$ cat src/rtl/reg_slice_pkg.sv
// Shared state encoding for the reg_slice_skid pipeline register slice.
package reg_slice_pkg;
    localparam int ST_W = 2;

    typedef enum logic [ST_W-1:0] {
        ST_EMPTY = 2'b00,
        ST_BUSY  = 2'b01,
        ST_FULL  = 2'b10
    } st_e;
endpackage

$ cat src/rtl/dff_reg_ace.sv
// N-bit register with asynchronous active-high reset to INIT and a clock enable.
module dff_reg_ace #(
    parameter int           N    = 32,
    parameter logic [N-1:0] INIT = '0
) (
    input  logic         C,
    input  logic         R,
    input  logic         CE,
    input  logic [N-1:0] D,
    output logic [N-1:0] Q
);
    always_ff @(posedge C or posedge R) begin
        if (R)       Q <= INIT;
        else if (CE) Q <= D;
    end
endmodule

$ cat src/rtl/reg_slice_skid.sv
// Two-entry valid/ready skid buffer; all outputs come straight from flops.
// Optional FLUSH port and behaviour when REG_SLICE_FLUSH_EN is defined.
module reg_slice_skid
    import reg_slice_pkg::*;
#(
    parameter int           N    = 32,
    parameter logic [N-1:0] INIT = '0
) (
    input  logic         C,
    input  logic         R,
`ifdef REG_SLICE_FLUSH_EN
    input  logic         FLUSH,
`endif
    input  logic         S_VALID,
    output logic         S_READY,
    input  logic [N-1:0] S_DATA,
    output logic         M_VALID,
    input  logic         M_READY,
    output logic [N-1:0] M_DATA
);
    st_e          st_q, st_d;
    logic         s_ready_q, m_valid_q;
    logic         main_ce, skid_ce;
    logic [N-1:0] main_d, skid_q;
    logic         flush, s_fire, m_fire;

`ifdef REG_SLICE_FLUSH_EN
    assign flush = FLUSH;
`else
    assign flush = 1'b0;
`endif

    assign s_fire  = S_VALID & s_ready_q;
    assign m_fire  = m_valid_q & M_READY;
    assign S_READY = s_ready_q;
    assign M_VALID = m_valid_q;

    always_comb begin
        st_d    = st_q;
        main_ce = 1'b0;
        skid_ce = 1'b0;
        main_d  = S_DATA;
        case (st_q)
            ST_EMPTY: if (s_fire) begin
                main_ce = 1'b1;
                st_d    = ST_BUSY;
            end
            ST_BUSY: begin
                if (s_fire && m_fire) begin
                    main_ce = 1'b1;
                end else if (s_fire) begin
                    skid_ce = 1'b1;
                    st_d    = ST_FULL;
                end else if (m_fire) begin
                    st_d    = ST_EMPTY;
                end
            end
            ST_FULL: if (m_fire) begin
                main_ce = 1'b1;
                main_d  = skid_q;
                st_d    = ST_BUSY;
            end
            default: st_d = ST_EMPTY;
        endcase
        // Flush drops everything but leaves the data registers untouched.
        if (flush) begin
            st_d    = ST_EMPTY;
            main_ce = 1'b0;
            skid_ce = 1'b0;
        end
    end

    // Ready/valid are registered from next state so no combinational path crosses the slice.
    always_ff @(posedge C or posedge R) begin
        if (R) begin
            st_q      <= ST_EMPTY;
            m_valid_q <= 1'b0;
            s_ready_q <= 1'b0;
        end else begin
            st_q      <= st_d;
            m_valid_q <= (st_d != ST_EMPTY);
            s_ready_q <= (st_d != ST_FULL);
        end
    end

    dff_reg_ace #(.N(N), .INIT(INIT)) u_main (
        .C(C), .R(R), .CE(main_ce), .D(main_d), .Q(M_DATA)
    );

    dff_reg_ace #(.N(N), .INIT(INIT)) u_skid (
        .C(C), .R(R), .CE(skid_ce), .D(S_DATA), .Q(skid_q)
    );
endmodule

$ cat config.mk
export PLATFORM = ihp-sg13g2
export DESIGN_NAME = reg_slice_skid
export DESIGN_NICKNAME = d
export VERILOG_FILES = /design/src/rtl/reg_slice_pkg.sv /design/src/rtl/dff_reg_ace.sv /design/src/rtl/reg_slice_skid.sv
export SDC_FILE = /design/constraint.sdc
export NUM_CORES = 1
export LEC_CHECK = 0
export BUFFER_PORTS_ARGS = -buffer_cell sg13g2_buf_1
export CAP_MARGIN = 10
export CORE_MARGIN = 20
export CORE_UTILIZATION = 55
export CTS_CLUSTER_DIAMETER = 100
export DETAILED_ROUTE_END_ITERATION = 6
export PLACE_DENSITY = 0.93
export SYNTH_ARGS = -nofsm -noshare
export SYNTH_HDL_FRONTEND = slang
export SYNTH_HIERARCHICAL = 1
export SYNTH_SLANG_ARGS = --single-unit
$ cat constraint.sdc
create_clock -name C -period 1.43 [get_ports C]
set_input_delay 0.0715 -clock C [delete_from_list [all_inputs] [get_ports C]]
set_output_delay 0.0715 -clock C [all_outputs]
set_load 0.02 [all_outputs]
==> results of run 1 <==
power by group through the flow:
stage | sequential (mW) | clock [mW] | combinational [mW]
2_1_floorplan | 4.40 | 0 | 1.38
3_3_place_gp | 4.19 | 0 | 1.80
3_5_place_dp | 4.22 | 0 | 1.87
4_1_cts | 4.20 | 1.41 | 1.92
5_1_grt | 4.27 | 1.49 | 2.04
6_report | 4.20 | 1.40 | 1.90
through the flow:
| stage | hold slack, ps | util [%] | setup WS (ps) | std cells |
|---|---|---|---|---|
| 6_report | 36.07 | 70.83 | 177.5 | 343 |
| 5_1_grt | 38.00 | 70.83 | 87.70 | 343 |
| 4_1_cts | 39.14 | 70.83 | 180.0 | 343 |
| 3_5_place_dp | 277.3 | 60.66 | 193.0 | 280 |
| 3_3_place_gp | 273.8 | 60.66 | 256.1 | 280 |
| 2_1_floorplan | 200.6 | - | 380.8 | 196 |
worst max-delay path, stage by stage, from the launching register on:
cell and delay (ps):
dfrbpq_1 200, nand3b_1 190, a21o_1 160, nand2_1 110, buf_1 250, mux2_1 220
synth_stat cells (all sizes together):
cell type / instances / area share [%]
nand3: 2 / 0.32
o21ai: 2 / 0.32
a21o: 1 / 0.22
nand2: 4 / 0.57
a21oi: 1 / 0.16
and2: 1 / 0.16
nand3b: 1 / 0.22
dfrbpq: 68 / 58
a22oi: 1 / 0.19
buf: 11 / 7.6
nand2b: 2 / 0.41
inv: 4 / 0.38
nor2: 2 / 0.32
mux2: 96 / 31
final timing paths:
path                                    from            to  slack, ps
min in group C                    S_DATA[28]  u_skid/Q[28]        300
worst min register to register  u_main/Q[10]  u_main/Q[10]        310
max in group asynchronous                  R  u_skid/Q[24]        900
worst min-delay path                       R       S_READY         40
worst max-delay path                 st_q[1]   u_main/Q[0]        180
worst max register to register       st_q[1]   u_main/Q[0]        180
sequential cells by signal, indices dropped and copies added, names as in the netlist:
register and count:
st_q 2, u_main/Q 32, u_skid/Q 32, S_READY 1, M_VALID 1
routing by layer:
| metal | GRT usage (%) | up-vias | wire length, um |
|---|---|---|---|
| Metal1 | - | 1043 | - |
| Metal2 | 17.77 | 896 | 5340 |
| Metal3 | 10.51 | 12 | 4222 |
| Metal4 | 0 | 0 | 37 |
| Metal5 | 0 | - | 0 |
final cells by class:
type	instances	share of cell area [%]
repair buffers	129	18.76
clock buffers	17	5.558
flip-flops and latches	68	47.25
clock inverters	12	0.9264
multi-input cells	113	27.20
inverters	4	0.3088
kinds of logic (layout without fill, tap and decap cells):
logic type | Yosys count | after routing | synth area share (%)
AND/OR/NAND/NOR | 12 | 12 | 2.004
AO/OA/AOI/OAI | 5 | 5 | 0.8899
buffers and inverters | 15 | 162 | 7.984
multiplexers | 96 | 96 | 30.73
flip-flops | 68 | 68 | 58.40
==> reports/qor.txt, run 1 <==
Post-route DRC - 0
Clock Skew - 7.831 ps
DRT Pass-1 Iters - 4
Period utilisation layout - 87.59%
CTS Buf Count - 17
RePlAce Congestion - 0.5096
Worst Max-Slew Pin Slew - 233.1 ps
Core box area - 9954 um^2
P_sw - 1.689 mW
Cell Int Power - 5.808 mW
GR Util All Layers - 6.844%
Post-DP HPWL - 7190 um
CP Max Fanout - 8
Comb pwr share - 25.3%
Fillers - 393
Fin. Hold Viols - 0
Slew Viols, Final - 0
Fin Setup TNS - 0 ps
Vias in the first global route - 2148
Register-to-Register Path Depth - 5
Post-Route WL - 9600 um
CTS root buf - buf_4
Most frequent cells in the layout - 90 x mux2_1, 84 x buf_1, 68 x dfrbpq_1
Most common cell after layout, fill and taps aside - mux2_1
Hold-fix buffers, CTS - 34
Detailed-route wire length per cell - 27.99 um
Clock Latency Late Sink - 340 ps
Initial antenna violation count - 0
Power per cell area - 1063 nW/um^2
Via Count - 1951
Endpoint class of the critical path - register
I/O Buffers - 69
Layout cell share with drive strength beyond 1 - 10.79%
H-tree levels - 4
Mapped cell area - 5704 um^2
Sw Ratio - 22.52%
Status - finished with violations
Postcts setup bufs - 0
HP Class - input pin to asynchronous set/reset pin
Max-Cap Viols - 0
Setup CP Type - register to register
Failing checks - max-fanout violations
Post-route minimum period - 1253 ps
Clk slew on worst S/H paths - 30 ps
Distinct cells, synth - 19
Leak pwr - 249.0 nW
Seq pwr share - 56.0%
Setup-failing EPs final - 0
Die Wd - 141.8 um
Cts repair resizes - 0
Largest net degree at the start of global routing - 17
CP startpoint kind - register
Num rows - 26
Synth Instances - 196
Slew headroom - 90.70%
Register area - 3331 um^2
Worst vdd ir - 0.01432 V
Post-route design area - 7051 um^2
CTS tree - done
Initial DRC Count - 58
Routed Antenna Nets - 0
Grt ovf - 0
Placed cell area - 6038 um^2
Max-fanout violation count - 1
Initial Util - 57.31%
F_max - 0.7984 GHz
RSZ-0062 raised after global routing - no
Die Ht - 141.8 um
Bufs on Longest Clock Path - 2
Total Power - 7.497 mW
Syn Nets - 232
Clock share of power - 18.7%
IO Pins - 70
Worst Path Arrival - 1470 ps
Area of the multi-input gates - 1918 um^2
Synthesized flop and latch total - 68
Number of diodes - 0
Nets - 369
Seq/Total Area, Yosys - 58.40%
Synth Area per Inst - 29.10 um^2
First-pass GRT wire length - 14570 um
Worst endpoint required time - 1650 ps
Via/cell ratio - 5.688
Die ar. - 20120 um^2
Area growth from synthesis to layout - 23.60%
CTS Sinks - 68
Ys Warns - 5
Well-Tap Cells - 0
Power figures use the tool's default switching activity.
==> run 2: changes to the inputs <==
- ABC_AREA: not set -> 1
- CORE_ASPECT_RATIO: not set -> 0.7
- CORE_UTILIZATION: 55 -> 56
- PLACE_DENSITY: 0.93 -> 0.92
==> run 2 against run 1 <==
- the run still ends with max-fanout violations unresolved
- register-to-register slack about the same
- area after synthesis up 15%
- flip-flop and latch count unchanged
- first-iteration DRC count up 110%
- global-route usage up 0.73 points
- critical endpoint is now u_skid/Q[29]
- largest cell class unchanged
- largest power group unchanged
- highest routed layer is now Metal5
==> reports/qor.txt, run 2 <==
Status - finished with violations
Failing checks - max-fanout violations
Clock share of power - 17.5% (-1.2 points)
Flop-to-flop setup slack - 180 ps (about the same)
Routed Antenna Nets - 0 (unchanged)
Clock Latency Late Sink - 340 ps (about the same)
Worst Max-Slew Pin Slew - 267.3 ps (+34.16 ps)
Syn Nets - 370 (+59%)
Fin Setup TNS - 0 ps (unchanged)
Hold Path Sink - S_READY
CTS tree - done
Metal2 Routed Length - 6530 um (+22%)
Clock Skew - 3.554 ps (-4.277 ps)
Seq/Total Area, Yosys - 50.69% (-7.7 points)
Layout cell share with drive strength beyond 1 - 32.37% (+22 points)
Setup-failing EPs final - 0 (unchanged)
H-tree levels - 4 (unchanged)
Num rows - 23 (-12%)
Area growth from synthesis to layout - 18.53%
Crit-path max cell delay - 230 ps (-20 ps)
Max-Cap Viols - 0 (unchanged)
Comb pwr share - 30.0% (+4.7 points)
Slew headroom - 89.34% (-1.4 points)
First-pass GRT wire length - 18680 um (+28%)
Worst Path Arrival - 1470 ps (about the same)
Post-route minimum period - 1253 ps (+0.5320 ps)
Sw Ratio - 29.28% (+6.8 points)
Setup CP Type - register to register
CP Max Fanout - 8 (unchanged)
Well-Tap Cells - 0 (unchanged)
Largest regs - u_main/Q x32, u_skid/Q x32, st_q x2
Initial antenna violation count - 0 (unchanged)
Most frequent CP cell - nand2_1
Placed instance count - 424 (+51%)
Largest net degree at the start of global routing - 17 (unchanged)
Postcts setup bufs - 0 (unchanged)
Cell Int Power - 5.689 mW (-2.1%)
RePlAce Congestion - 0.5153 (+1.1%)
Final non-filler cell total - 485 (+41%)
Power per cell area - 1033 nW/um^2 (-2.9%)
F_max - 0.7980 GHz (about the same)
Crit-path leading delay family - buffers and inverters
I/O Buffers - 69 (unchanged)
Core box area - 11230 um^2 (+13%)
Via Count - 2595 (+33%)
CTS Sinks - 68 (unchanged)
Vias in the first global route - 2835 (+32%)
Top_reg_cell synth - dfrbpq_1
CP Cell Sequence - nand2_1 > inv_1 > nand2_1 > nor2_1 > buf_2 > buf_1 > nand2_1 > nand2_2
Mapped cell area - 6572 um^2 (+15%)
CTS root buf - buf_4
Die Ht - 130.6 um (-7.9%)
Buf/Inv on CP - 3 (+2)
Leak pwr - 280.5 nW (+13%)
Synth Area per Inst - 19.68 um^2 (-32%)
Most frequent cells in the layout - 122 x nand2_2, 96 x buf_1, 78 x nand2_1
Synth top cells by count - 122 x nand2_2, 78 x nand2_1, 68 x dfrbpq_1
Seq pwr share - 52.4% (-3.6 points)
CTS Buf Count - 17 (unchanged)
DRT Pass-1 Iters - 4 (unchanged)
Most common cell after layout, fill and taps aside - nand2_2
Number of diodes - 0 (unchanged)
P_sw - 2.355 mW (+39%)
Post-DP HPWL - 8987 um (+25%)
Uppermost routed layer - Metal5
Clk slew on worst S/H paths - 30 ps (about the same)
Count leader, synth - nand2_2
CP startpoint kind - register
Post-Route WL - 11830 um (+23%)
Worst vdd ir - 0.008271 V (-42%)
Reg2reg end - u_skid/Q[29]
Max-fanout violation count - 1 (unchanged)
Bufs on Longest Clock Path - 2 (unchanged)
Initial DRC Count - 119 (+110%)
Crit-path slowest cell - buf_1
Largest cells by area after synthesis - dfrbpq_1 51%, nand2_2 20%, nand2_1 8.6%
Synth Instances - 334 (+70%)
HP Class - input pin to register
Routed Metal4 length - 129 um (+250%)
Hold path startpoint - M_READY
Distinct cells, synth - 16 (-3)
Hold depth - 3
GR Util All Layers - 7.574% (+0.73 points)
RSZ-0062 raised after global routing - no
Detailed-route wire length per cell - 24.39 um (-13%)
Initial Util - 58.54% (+1.2 points)
Worst endpoint required time - 1650 ps (about the same)
Worst R2R Start - S_READY
Endpoint class of the critical path - register
Nets - 511 (+38%)
IO Pins - 70 (unchanged)
Die Wd - 169.5 um (+19%)
Post-route DRC - 0 (unchanged)
Cell taking the most area after synthesis - dfrbpq_1
Post-synth top area share - 50.69% (-7.7 points)
Register-to-Register Path Depth - 8 (+3)
Ys Warns - 5 (unchanged)
Fin. Hold Viols - 0 (unchanged)
Metal3 wire len - 5155 um (+22%)
Grt ovf - 0 (unchanged)
Synthesized flop and latch total - 68 (unchanged)
Die ar. - 22140 um^2 (+10%)
Period utilisation layout - 87.63% (about the same)
Slew Viols, Final - 0 (unchanged)
Via/cell ratio - 5.351 (-5.9%)
## run 2: cell types whose count changed in the layout (fill, tap and decap cells not counted), sizes merged, moves of 2 or more
cell and change:
buf +12, dlygate4sd3 -2, mux2 -64, nand2b -2, nor2 +2, nand2 +196, inv +5, o21ai -2
## run 2: tightest hold or removal path, cell delays in order
cell	delay (ps)
buf_1	60
nand2_2	70
nand2_1	110
## run 2: worst max-delay path by stage
stage | from | end | cells after the start
2_1_floorplan | S_READY | u_main/Q[0] | 10
3_3_place_gp | st_q[0] | u_main/Q[19] | 9
3_5_place_dp | S_READY | u_main/Q[9] | 8
4_1_cts | S_READY | u_main/Q[22] | 9
5_1_grt | S_READY | u_skid/Q[23] | 8
6_report | S_READY | u_skid/Q[29] | 8
## run 2: cells by family (layout without fill, tap and decap cells)
| logic type | Yosys count | in the layout | share of synthesized area [%] |
|---|---|---|---|
| simple gates | 206 | 206 | 29.60 |
| flops | 68 | 68 | 50.69 |
| mux | 32 | 32 | 8.890 |
| buf+inv | 26 | 177 | 10.41 |
| compound gates | 1 | 1 | 0.1933 |
| xor+xnor | 1 | 1 | 0.2209 |
## run 2: timing repair
item / in CTS / in global routing
gates resized for setup: 0 / 1
endpoints found under the setup margin: 0 / 9
endpoints found under the hold margin: 32 / 0
hold buffers: 32 / 0
## run 2: power by group through the flow
stage	clock [mW]	sequential, mW	combinational (mW)
2_1_floorplan	0	4.41	1.93
3_3_place_gp	0	4.19	2.28
3_5_place_dp	0	4.23	2.37
4_1_cts	1.43	4.21	2.43
5_1_grt	1.51	4.27	2.65
6_report	1.41	4.22	2.42
## run 2: per-layer routing
| layer | GRT usage, % | vias up |
|---|---|---|
| Metal5 | 0 | - |
| Metal4 | 0 | 2 |
| Metal3 | 11.83 | 36 |
| Metal2 | 19.32 | 1173 |
| Metal1 | - | 1384 |
## run 2: metrics by stage
| stage | setup slack (ps) | utilization, % | cell area [um^2] | hold WS (ps) | total power, mW |
|---|---|---|---|---|---|
| 2_1_floorplan | 436.7 | - | 6572 | 174.3 | 6.344 |
| 3_3_place_gp | 223.0 | 60.64 | 6808 | 256.2 | 6.472 |
| 3_5_place_dp | 101.4 | 60.64 | 6808 | 259.7 | 6.604 |
| 4_1_cts | 77.93 | 69.37 | 7787 | 13.07 | 8.074 |
| 5_1_grt | 63.08 | 69.39 | 7789 | 30.28 | 8.431 |
| 6_report | 176.9 | 69.39 | 7789 | 28.01 | 8.044 |
## run 2: final cells by class
type                    count  area (um^2)
fillers                   507         3436
clock inverters            12        65.32
inverters                   9        108.9
multi-input cells         240         2558
repair buffers            139         1334
clock buffers              17        391.9
flip-flops and latches     68         3331
